$ cat src/rtl/debug_sequencer.sv
// Debug sequencer: turns a host byte stream into pipeline control.
// It loads instruction memory, runs or single-steps the core, pulses the
// PC reset, and dumps the register file plus the first data-memory words
// back to the host as a byte stream, MSB first.
module debug_sequencer #(
   parameter int NB_REG      = 32,
   parameter int NB_BYTE     = 8,
   parameter int N_MEM_WORDS = 16
) (
   input  logic               i_clk,
   input  logic               i_reset,
   input  logic [NB_BYTE-1:0] i_rx_data,
   input  logic               i_rx_valid,
   output logic [NB_BYTE-1:0] o_tx_data,
   output logic               o_tx_valid,
   input  logic               i_tx_ready,
   input  logic               i_halt,
   input  logic [NB_REG-1:0]  i_dunit_reg,
   input  logic [NB_REG-1:0]  i_dunit_mem_data,
   output logic               o_dunit_clk_en,
   output logic               o_dunit_reset_pc,
   output logic               o_dunit_w_mem,
   output logic [NB_REG-1:0]  o_dunit_addr,
   output logic [NB_REG-1:0]  o_dunit_data_if,
   output logic               o_busy
);

   typedef enum logic [3:0] {
      S_IDLE,
      S_LOAD_CNT,
      S_LOAD_BYTE,
      S_LOAD_WR,
      S_RUN,
      S_STEP,
      S_DUMP_ADDR,
      S_DUMP_LATCH,
      S_DUMP_SEND,
      S_PCRST
   } state_t;

   localparam logic [NB_BYTE-1:0] CMD_LOAD  = NB_BYTE'(8'h4C);
   localparam logic [NB_BYTE-1:0] CMD_CONT  = NB_BYTE'(8'h43);
   localparam logic [NB_BYTE-1:0] CMD_STEP  = NB_BYTE'(8'h53);
   localparam logic [NB_BYTE-1:0] CMD_PCRST = NB_BYTE'(8'h52);

   // Dump index: registers occupy 0..31, memory words follow.
   localparam logic [5:0] DUMP_REGS = 6'd32;
   localparam logic [5:0] DUMP_LAST = 6'(32 + N_MEM_WORDS - 1);

   state_t              state_q, state_d;
   logic                halted_q, halted_d;
   logic [7:0]          cnt_q, cnt_d;
   logic [7:0]          word_q, word_d;
   logic [1:0]          byte_q, byte_d;
   logic [5:0]          dump_q, dump_d;
   logic [NB_REG-1:0]   shift_q, shift_d;
   logic                clk_en_q, clk_en_d;
   logic                w_mem_q, w_mem_d;
   logic                reset_pc_q, reset_pc_d;
   logic [NB_REG-1:0]   addr_q, addr_d;
   logic [NB_REG-1:0]   data_if_q, data_if_d;
   logic [NB_BYTE-1:0]  tx_data_q, tx_data_d;
   logic                tx_valid_q, tx_valid_d;
   logic                busy_q, busy_d;
   logic [NB_REG-1:0]   latch_word;

   // Address presented for dump entry idx: register number, or byte address of a memory word.
   function automatic logic [NB_REG-1:0] dump_addr(input logic [5:0] idx);
      logic [7:0] mem_byte_addr;
      mem_byte_addr = {idx - DUMP_REGS, 2'b00};
      if (idx < DUMP_REGS) begin
         return NB_REG'(idx);
      end
      return NB_REG'(mem_byte_addr);
   endfunction

   assign latch_word = (dump_q < DUMP_REGS) ? i_dunit_reg : i_dunit_mem_data;

   // Next-state and registered-output logic; pulses default low, data holds.
   always_comb begin
      state_d    = state_q;
      halted_d   = halted_q;
      cnt_d      = cnt_q;
      word_d     = word_q;
      byte_d     = byte_q;
      dump_d     = dump_q;
      shift_d    = shift_q;
      clk_en_d   = 1'b0;
      w_mem_d    = 1'b0;
      reset_pc_d = 1'b0;
      addr_d     = addr_q;
      data_if_d  = data_if_q;
      tx_data_d  = tx_data_q;
      tx_valid_d = tx_valid_q;

      unique case (state_q)
         S_IDLE: begin
            if (i_rx_valid) begin
               if (i_rx_data == CMD_LOAD) begin
                  state_d = S_LOAD_CNT;
               end else if ((i_rx_data == CMD_CONT) || (i_rx_data == CMD_STEP)) begin
                  if (halted_q) begin
                     // Core already halted: nothing left to execute, report only.
                     dump_d  = '0;
                     byte_d  = '0;
                     addr_d  = dump_addr(6'd0);
                     state_d = S_DUMP_ADDR;
                  end else begin
                     clk_en_d = 1'b1;
                     state_d  = (i_rx_data == CMD_CONT) ? S_RUN : S_STEP;
                  end
               end else if (i_rx_data == CMD_PCRST) begin
                  reset_pc_d = 1'b1;
                  state_d    = S_PCRST;
               end
            end
         end
         S_LOAD_CNT: begin
            if (i_rx_valid) begin
               cnt_d  = 8'(i_rx_data);
               word_d = '0;
               byte_d = '0;
               if (i_rx_data == '0) begin
                  reset_pc_d = 1'b1;
                  state_d    = S_PCRST;
               end else begin
                  state_d = S_LOAD_BYTE;
               end
            end
         end
         S_LOAD_BYTE: begin
            if (i_rx_valid) begin
               data_if_d = {data_if_q[NB_REG-NB_BYTE-1:0], i_rx_data};
               byte_d    = byte_q + 2'd1;
               if (byte_q == 2'd3) begin
                  w_mem_d = 1'b1;
                  addr_d  = NB_REG'({word_q, 2'b00});
                  state_d = S_LOAD_WR;
               end
            end
         end
         S_LOAD_WR: begin
            if (word_q == cnt_q - 8'd1) begin
               reset_pc_d = 1'b1;
               state_d    = S_PCRST;
            end else begin
               word_d  = word_q + 8'd1;
               state_d = S_LOAD_BYTE;
            end
         end
         S_RUN: begin
            if (i_halt) begin
               halted_d = 1'b1;
               dump_d   = '0;
               byte_d   = '0;
               addr_d   = dump_addr(6'd0);
               state_d  = S_DUMP_ADDR;
            end else begin
               clk_en_d = 1'b1;
            end
         end
         S_STEP: begin
            if (i_halt) begin
               halted_d = 1'b1;
            end
            dump_d  = '0;
            byte_d  = '0;
            addr_d  = dump_addr(6'd0);
            state_d = S_DUMP_ADDR;
         end
         S_DUMP_ADDR: begin
            // Give the register file / memory a cycle to respond to the new address.
            state_d = S_DUMP_LATCH;
         end
         S_DUMP_LATCH: begin
            shift_d    = latch_word;
            tx_data_d  = latch_word[NB_REG-1 -: NB_BYTE];
            tx_valid_d = 1'b1;
            byte_d     = '0;
            state_d    = S_DUMP_SEND;
         end
         S_DUMP_SEND: begin
            if (tx_valid_q && i_tx_ready) begin
               byte_d = byte_q + 2'd1;
               if (byte_q == 2'd3) begin
                  tx_valid_d = 1'b0;
                  if (dump_q == DUMP_LAST) begin
                     state_d = S_IDLE;
                  end else begin
                     dump_d  = dump_q + 6'd1;
                     addr_d  = dump_addr(dump_q + 6'd1);
                     state_d = S_DUMP_ADDR;
                  end
               end else begin
                  shift_d   = shift_q << NB_BYTE;
                  tx_data_d = shift_q[NB_REG-NB_BYTE-1 -: NB_BYTE];
               end
            end
         end
         S_PCRST: begin
            halted_d = 1'b0;
            state_d  = S_IDLE;
         end
         default: begin
            state_d = S_IDLE;
         end
      endcase

      busy_d = (state_d != S_IDLE);
   end

   // State, counters and all outputs; reset clears everything asynchronously.
   always_ff @(posedge i_clk or posedge i_reset) begin
      if (i_reset) begin
         state_q    <= S_IDLE;
         halted_q   <= 1'b0;
         cnt_q      <= '0;
         word_q     <= '0;
         byte_q     <= '0;
         dump_q     <= '0;
         shift_q    <= '0;
         clk_en_q   <= 1'b0;
         w_mem_q    <= 1'b0;
         reset_pc_q <= 1'b0;
         addr_q     <= '0;
         data_if_q  <= '0;
         tx_data_q  <= '0;
         tx_valid_q <= 1'b0;
         busy_q     <= 1'b0;
      end else begin
         state_q    <= state_d;
         halted_q   <= halted_d;
         cnt_q      <= cnt_d;
         word_q     <= word_d;
         byte_q     <= byte_d;
         dump_q     <= dump_d;
         shift_q    <= shift_d;
         clk_en_q   <= clk_en_d;
         w_mem_q    <= w_mem_d;
         reset_pc_q <= reset_pc_d;
         addr_q     <= addr_d;
         data_if_q  <= data_if_d;
         tx_data_q  <= tx_data_d;
         tx_valid_q <= tx_valid_d;
         busy_q     <= busy_d;
      end
   end

   assign o_tx_data        = tx_data_q;
   assign o_tx_valid       = tx_valid_q;
   assign o_dunit_clk_en   = clk_en_q;
   assign o_dunit_reset_pc = reset_pc_q;
   assign o_dunit_w_mem    = w_mem_q;
   assign o_dunit_addr     = addr_q;
   assign o_dunit_data_if  = data_if_q;
   assign o_busy           = busy_q;

endmodule
$ cat config.mk
export PLATFORM = ihp-sg13g2
export DESIGN_NAME = debug_sequencer
export DESIGN_NICKNAME = d
export VERILOG_FILES = /design/src/rtl/debug_sequencer.sv
export SDC_FILE = /design/constraint.sdc
export NUM_CORES = 1
export LEC_CHECK = 0
export ABC_AREA = 1
export BUFFER_PORTS_ARGS = -buffer_cell sg13g2_buf_2
export CAP_MARGIN = 20
export CORE_AREA = 20 20 164 167
export DETAILED_ROUTE_END_ITERATION = 12
export DIE_AREA = 0 0 184 187
export HOLD_SLACK_MARGIN = 0.02
export PLACE_DENSITY_LB_ADDON = 0.12
export SLEW_MARGIN = 10
export SYNTH_ARGS = -nofsm -noshare
export SYNTH_HDL_FRONTEND = slang
export SYNTH_SLANG_ARGS = --single-unit
$ cat constraint.sdc
create_clock -name i_clk -period 4.99 [get_ports i_clk]
set_input_delay 1.497 -clock i_clk [delete_from_list [all_inputs] [get_ports i_clk]]
set_output_delay 1.497 -clock i_clk [all_outputs]
set_load 0.05 [all_outputs]
Word-level counts from Yosys, hierarchy flattened
Index checks and enable logic that the tools add are counted.
{"block": "word_totals", "inputBits": 77, "out_inout_bits": 77, "regBits": 130, "elab_cells": 158}
{"block": "classes", "reduce_logical": 22, "n_eq_ne": 30, "muxes": 84, "addsub": 5, "magnitude_cmp": 2}
{"op": "two-way mux 32 bit", "count": 13}
{"op": "case mux 32 bit (5 select lines)", "count": 1}
{"op": "two-way mux 24 bit", "count": 2}
{"op": "two-way mux 4 bit", "count": 12}
{"op": "two-way mux 6 bit", "count": 8}
{"op": "case mux 24 bit (2 select lines)", "count": 1}
{"op": "case mux 4 bit (9 select lines)", "count": 1}
{"op": "equality test 8 x 7 -> 1 bit, second input constant", "count": 4}
{"op": "two-way mux 8 bit", "count": 4}
{"op": "case mux 8 bit (2 select lines)", "count": 2}
{"op": "inequality test 2 bit, second input constant", "count": 13}
{"op": "two-way mux 1 bit", "count": 24}
{"op": "case mux 6 bit (4 select lines)", "count": 1}
{"op": "two-way mux 2 bit", "count": 9}
{"op": "AND reduction 9 bit", "count": 2}
{"op": "equality test 4 x 3 -> 1 bit, second input constant", "count": 4}
{"op": "< comparator 6 bit, second input constant", "count": 2}
{"op": "case mux 2 bit (6 select lines)", "count": 1}
{"op": "AND reduction 11 bit", "count": 1}
{"op": "AND reduction 3 bit", "count": 3}
{"op": "adder 8 x 1 -> 8 bit, second input constant", "count": 1}
{"op": "equality test 4 x 2 -> 1 bit, second input constant", "count": 2}
{"op": "equality test 4 bit, second input constant", "count": 2}
{"op": "equality test 8 bit", "count": 1}
{"op": "other kinds (21)", "count": 29}

Depth between registers and ports, before layout
Gate-level depths: netlist of the first run.
{"block": "logic_depth", "word_depth": 12, "ltp_mapped": 15, "depth_no_buf": 15}

Worst setup path after synthesis of the first run
OpenSTA, ideal clock, no wires.
{"block": "synth_path", "path_type": "in2reg", "startpoint": "input i_rx_valid", "endpoint": "register busy_q (netlist: o_busy)", "t_arrival_ps": 2313, "slack_ps": 2557, "setup_ps": 120, "stages": 10, "path_buffers": 2, "t_required_ps": 4870, "path_cell_list": "buf_1 -> inv_1 -> nor3_1 -> nand2_1 -> buf_4 -> nor2_1 -> nor4_1 -> nor2b_1 -> nor2b_1 -> nand2_1"}
{"block": "synth_via", "elab_chain_cells": 3, "word_cells_on_any_way": 5, "cone_classes": "mux: 4; reduce/logical: 1"}
{"element": "start: declaration", "line": "13", "text": "input logic i_rx_valid,"}
{"element": "two-way mux 4 bit (on tied branches)", "line": "132, 119, 98"}
{"element": "case mux 4 bit (9 select lines) *", "line": "96", "text": "unique case (state_q)"}
{"element": "nonzero test 4 bit *", "line": "209", "text": "busy_d = (state_d != S_IDLE);"}
{"element": "named net busy_d", "line": "64", "text": "logic busy_q, busy_d;"}
{"element": "end signal: assignment", "line": "245", "text": "busy_q <= busy_d;"}
{"element": "end: declaration", "line": "64"}
The timed path passes the listed nets; every way through them passes the cells marked *.
A chain may end at the register's enable or synchronous reset.

Final worst setup path of the first run
{"block": "layout_path", "startpoint": "input i_rx_valid", "endpoint": "register data_if_q[29] (netlist: o_dunit_data_if[29])"}
{"block": "layout_via", "elab_chain_cells": 1}
{"element": "AND reduction 2 bit (no source line)"}
{"element": "end signal: assignment", "line": "242", "text": "data_if_q <= data_if_d;"}
{"element": "end: declaration", "line": "61", "text": "logic [NB_REG-1:0] data_if_q, data_if_d;"}
No other way between the ends.

==> flow_metrics.tcl, run 1 <==
set metrics [dict create \
    end_kind "flip-flop" \
    post_drt_wl_per_cell_um 24.03 \
    area_delta_synth_final_pct 19.54 \
    rsz0062_at_grt "false" \
    grt-ovfl-total 0 \
    tns_ps 0 \
    routed_via_density 5.762 \
    h-tree-depth 4 \
    drive_above_1_share 0.1737 \
    synth_top_area_frac 0.5007 \
    cts_hold_buf 0 \
    wirelength_mm 21.72 \
    fmax_ghz 0.3863 \
    nWellTaps 0 \
    p_sw_frac 0.3218 \
    cts_tree "done" \
    seqCellArea_um2 5291 \
    multi_input_area_um2 4380 \
    hold_path.class "flip-flop to flip-flop" \
    grt_pass1_vias 5388 \
    start_util 0.5126 \
    yosysMostFrequentCell "dfrbpq_1" \
    ys_ff_latch 108 \
    rows 38 \
    slew_headroom 0.8629 \
    finalMaxSlewViolations 0 \
    p_int_uw 2535 \
    synth.cell_area_um2 10570 \
    synthTopCellsByCount "dfrbpq_1 (108), nand2_1 (102), nor2_1 (101)" \
    cp_max_fo 8 \
    nNetsFinal 979 \
    p_leak_uw 0.5681 \
    cp_num_buf_inv 6 \
    max_stage_delay_ps 240 \
    syn_avg_cell_area_um2 14.48 \
    wl_metal3_mm 9.637 \
    drv_cap 0 \
    first_pass_iters 4 \
    finalHoldViolCount 0 \
    clockPowerShare 0.194 \
    tightest_slew_ps 343.8 \
    start_kind "input port" \
    cp_top_family "buffers and inverters" \
    dpl.hpwl_mm 17.80 \
    cts_sinks 108 \
    grt_max_degree 17 \
    ys_types 28 \
    post-route-util 0.6127 \
    p_per_area_nw_per_um2 296.0 \
    syn-instance-count 730 \
    finClkSkew_ps 9.282 \
    drv_fanout 1 \
    p_switching_uw 1203 \
    nFillCells 1112 \
    cp_slowest_cell "nor2_1" \
    antennaDiodeCount 0 \
    grt_use_total 0.08529 \
    status "finished, violations left" \
    cp_common_cell "buf_1" \
    gp_congestion 0.5471 \
    cp.arrival_ps 2760 \
    violations "fanout limit" \
    vias 5209 \
    p_seq_frac 0.475 \
    synth_seq_area_share 0.5007 \
    cts.repair.resized 0 \
    die_area_um2 34410 \
    dominantRegCellSynth "dfrbpq_1" \
    clock_latency_ps 300 \
    yosys.area.top_type "dfrbpq_1" \
    drt-metal2-wl_mm 11.51 \
    crit_chain "buf_2 -> inv_1 -> nor2_1 -> buf_1 -> buf_1 -> buf_1 -> buf_1 -> nor2_1 -> a21oi_1" \
    synthTopCellsByArea "dfrbpq_1 (50%), a21oi_1 (7.0%), nand2_1 (7.0%)" \
    antenna_found_initial 0 \
    yosys_warnings 1 \
    clkTransAtPathRegs_ps 30 \
    cts_setup_buffers 0 \
    ios 154 \
    cts_root_buffer "buf_8" \
    coreArea_um2 20620 \
    grt_pass1_wl_mm 34.13 \
    wl_metal4_um 568 \
    dr.first_iter.drc_count 200 \
    setup_viol 0 \
    cp_data_required_time_ps 5160 \
    cts_buffer_depth 2 \
    antenna_left 0 \
    die_y_um 187 \
    min_period_over_period 0.5187 \
    drc 0 \
    vdd.ir_drop.worst_v 0.003525 \
    combPwrFrac 0.331 \
    critPathKind "input port to flip-flop" \
    min_period_ps 2588 \
    die_w_um 184 \
    port-buffer-count 131 \
    cts_buffers 17 \
]
[power groups by stage]
stage | sequential (uW) | combinational, uW | clock [uW]
2_1_floorplan | 2030 | 647 | 0
3_3_place_gp | 1780 | 1210 | 0
3_5_place_dp | 1790 | 1240 | 0
4_1_cts | 1780 | 1240 | 737
5_1_grt | 1810 | 1350 | 765
6_report | 1780 | 1240 | 725
[through the flow]
| stage | cells | total power, uW | area [um2] | hold WS [ps] | setup slack, ps |
|---|---|---|---|---|---|
| after floorplan | 751 | 2680 | 10720 | 261.4 | 1430 |
| after global placement | 883 | 2987 | 11860 | 272.6 | 2233 |
| after detailed placement | 883 | 3023 | 11860 | 283.8 | 2103 |
| after CTS | 904 | 3755 | 12630 | 294.2 | 2425 |
| after global routing | 904 | 3923 | 12630 | 314.0 | 2263 |
| final | 904 | 3739 | 12630 | 294.2 | 2402 |
[layout by cell type, fill, tap and decap left out, drive strengths merged, types with 2 or more instances in the layout]
| master | synthesis | final |
|---|---|---|
| buf | 57 | 206 |
| dfrbpq | 108 | 108 |
| nand2 | 108 | 108 |
| nor2 | 102 | 102 |
| a21oi | 82 | 82 |
| inv | 77 | 81 |
| o21ai | 61 | 61 |
| nand3 | 33 | 33 |
| nand2b | 27 | 27 |
| mux2 | 25 | 25 |
| tielo | 1 | 22 |
| nor3 | 20 | 20 |
| nor2b | 7 | 7 |
| xnor2 | 6 | 6 |
| a22oi | 5 | 5 |
| a221oi | 3 | 3 |
| xor2 | 2 | 2 |
| nor4 | 2 | 2 |
| a21o | 2 | 2 |
[layer usage]
metal	vias to the layer above	share of wire	global-route usage
Metal1	2756	-	-
Metal2	2345	0.53	0.2114
Metal3	106	0.44	0.1373
Metal4	2	0.026	0.002017
Metal5	-	0.00032	0
[worst reg2reg max path, stage delays in order, from the launching register on]
cell	delay (ps)
dfrbpq_1	250
inv_1	130
nor2_1	120
nand2_2	160
nor2_1	270
buf_1	190
buf_1	160
buf_1	170
buf_1	190
nor2_1	70
a21oi_1	70
[worst paths after layout]
kind	depth (start not counted)	slack (ps)	end	startpoint
setup / recovery	9	2400	o_dunit_data_if[29]	i_rx_valid
hold / removal	2	290	byte_q[1]	byte_q[1]
setup reg to reg	10	3090	o_dunit_data_if[29]	state_q[1]
hold reg to reg	2	290	byte_q[1]	byte_q[1]
max in group asynchronous	6	2600	o_dunit_addr[0]	i_reset
min in group asynchronous	2	1500	o_dunit_data_if[15]	i_reset
[logic make-up (layout without fill, tap and decap cells)]
logic type	after synthesis	after routing	share of synthesized area
other cells	1	22	0.0006868
flops	108	108	0.5007
buf+inv	134	287	0.08414
compound gates	153	153	0.1344
mux	25	25	0.04293
xor+xnor	8	8	0.01099
simple gates	301	301	0.2261
[flip-flops by register name, indices dropped and copies added, names as in the netlist, 2 cells and up]
signal           count
state_q              4
o_dunit_addr        10
word_q               8
cnt_q                8
o_tx_data            8
byte_q               2
dump_q               6
shift_q             24
o_dunit_data_if     32
[layout make-up]
cell class	instances	area share
Timing Repair Buffer	189	0.1274
Multi-Input combinational cell	487	0.3467
Tie cell	22	0.01264
Sequential cell	108	0.4188
Inverter	77	0.03332
Clock inverter	4	0.001724
Clock buffer	17	0.05932
No activity file was read; power rests on OpenSTA's default activity.
==> run 2, diff against run 1 <==
==> constraint.sdc (replaced) <==
create_clock -name i_clk -period 2.4 [get_ports i_clk]
set_input_delay 0.72 -clock i_clk [delete_from_list [all_inputs] [get_ports i_clk]]
set_output_delay 0.72 -clock i_clk [all_outputs]
set_load 0.05 [all_outputs]
==> run 2 against run 1 <==
  * The run still ends with fanout limit unresolved
  * Count of clock-buffer cells in the layout unchanged
  * Sequential share of layout area decreased by 0.30 points
  * Worst hold slack got worse by 2.4 ps
  * Register-to-register slack got worse by 2400 ps
  * Largest power group unchanged
==> flow_metrics.tcl, run 2 (synthesis results as in run 1) <==
set metrics [dict create \
    status "finished, violations left" \
    violations "fanout limit" \
    clockPowerShare 0.194 \
    cts.repair.resized 0 \
    cts_hold_buf 0 \
    cts_sinks 108 \
    fmax_ghz 0.5845 \
    dpl_cell_area_um2 11950 \
    antenna_left 0 \
    p_leak_uw 0.5614 \
    fin_area_um2 12720 \
    ios 154 \
    min_period_ps 1711 \
    die_area_um2 34410 \
    dpl.hpwl_mm 17.67 \
    wirelength_mm 21.87 \
    clock_latency_ps 300 \
    finalWorstSetupSlack_ps 689.1 \
    port-buffer-count 131 \
    post-route-util 0.6171 \
    setup_viol 0 \
    drive_above_1_share 0.1789 \
    p_switching_uw 2486 \
    cts_root_buffer "buf_8" \
    h-tree-depth 4 \
    cp_data_required_time_ps 2570 \
    gp_congestion 0.5455 \
    nWellTaps 0 \
    antenna_found_initial 0 \
    p_per_area_nw_per_um2 610.4 \
    drv_fanout 1 \
    grt_use_total 0.08575 \
    cts_buffer_depth 2 \
    finalHoldViolCount 0 \
    grt_max_degree 17 \
    combPwrFrac 0.332 \
    holdPathStages 2 \
    holdWs_ps 291.8 \
    wl_metal3_mm 9.853 \
    finClkSkew_ps 5.557 \
    first_pass_iters 4 \
    crit_path_start "i_rx_data[7]" \
    area_delta_synth_final_pct 20.40 \
    cts_buffers 17 \
    cp_max_fo 8 \
    hp-start "byte_q[1]" \
    rows 38 \
    p_seq_frac 0.474 \
    worstRegToRegCells 8 \
    min_period_over_period 0.7129 \
    grt-ovfl-total 0 \
    nNetsFinal 986 \
    cts_tree "done" \
    post_drt_wl_per_cell_um 24.00 \
    antennaDiodeCount 0 \
    dr.first_iter.drc_count 211 \
    layout_common_cells "buf_2 (134), dfrbpq_1 (108), nand2_1 (102)" \
    place_ws_ps 362.4 \
    wl_metal4_um 552 \
    slew_headroom 0.8211 \
    drv_cap 0 \
    worstReg2RegStart "state_q[1]" \
    die_w_um 184 \
    critPathKind "input port to flip-flop" \
    nFillCells 1123 \
    tightest_slew_ps 448.7 \
    largest_register_ffs 32 \
    drt-metal2-wl_mm 11.45 \
    die_y_um 187 \
    start_util 0.5126 \
    vdd.ir_drop.worst_v 0.006973 \
    p_int_uw 5280 \
    cts_setup_buffers 0 \
    routed_via_density 5.653 \
    p_sw_frac 0.3200 \
    top_layer "Metal5" \
    start_kind "input port" \
    grt_pass1_wl_mm 33.98 \
    hold_path.class "flip-flop to flip-flop" \
    coreArea_um2 20620 \
    vias 5150 \
    finalMaxSlewViolations 0 \
    cp.arrival_ps 1880 \
    clkTransAtPathRegs_ps 30 \
    drc 0 \
    end_kind "flip-flop" \
    tns_ps 0 \
    grt_pass1_vias 5369 \
    final_common_cell "buf_2" \
    rsz0062_at_grt "false" \
]
[run 2: critical path, cell delays in order]
cell	delay, ps
buf_2	70
inv_1	60
nand3_1	150
nor2_1	170
o21ai_1	120
nor2_1	70
nand2_1	140
inv_2	60
buf_1	160
nand3_1	110
o21ai_1	50
[run 2: final cells by class]
class	instances	area [um2]	share of cell area
multi-input cells	487	4380	0.3443
tie cells	22	159.7	0.01255
clock buffers	17	749.3	0.05890
repair buffers	196	1698	0.1335
flip-flops and latches	108	5291	0.4159
clock inverters	4	21.77	0.001711
inverters	77	422.8	0.03323
[run 2: per-stage QoR]
step                total power, uW  instances
finish                         7766        911
global route                   8175        911
CTS                            7821        911
detailed placement             6290        890
global placement               6218        890
floorplan                      5562        751
[run 2: worst paths after layout]
kind                                            end  slack (ps)
max in group asynchronous                 dump_q[1]        1120
worst min-delay path                      byte_q[1]         290
min in group asynchronous                shift_q[8]         830
worst min register to register            byte_q[1]         290
worst max-delay path                o_dunit_addr[1]         690
worst max register to register  o_dunit_data_if[18]         690
[run 2: metal layers]
layer,vias to the layer above,GRT usage
Metal3,87,0.1384
Metal1,2768,-
Metal2,2293,0.2141
Metal5,-,0
Metal4,2,0
[run 2: power groups by stage]
stage	Clock [uW]	Combinational (uW)	Sequential, uW
finish	1500	2580	3680
global placement	0	2530	3690
floorplan	0	1340	4220
detailed placement	0	2590	3700
global route	1600	2830	3740
CTS	1530	2600	3690
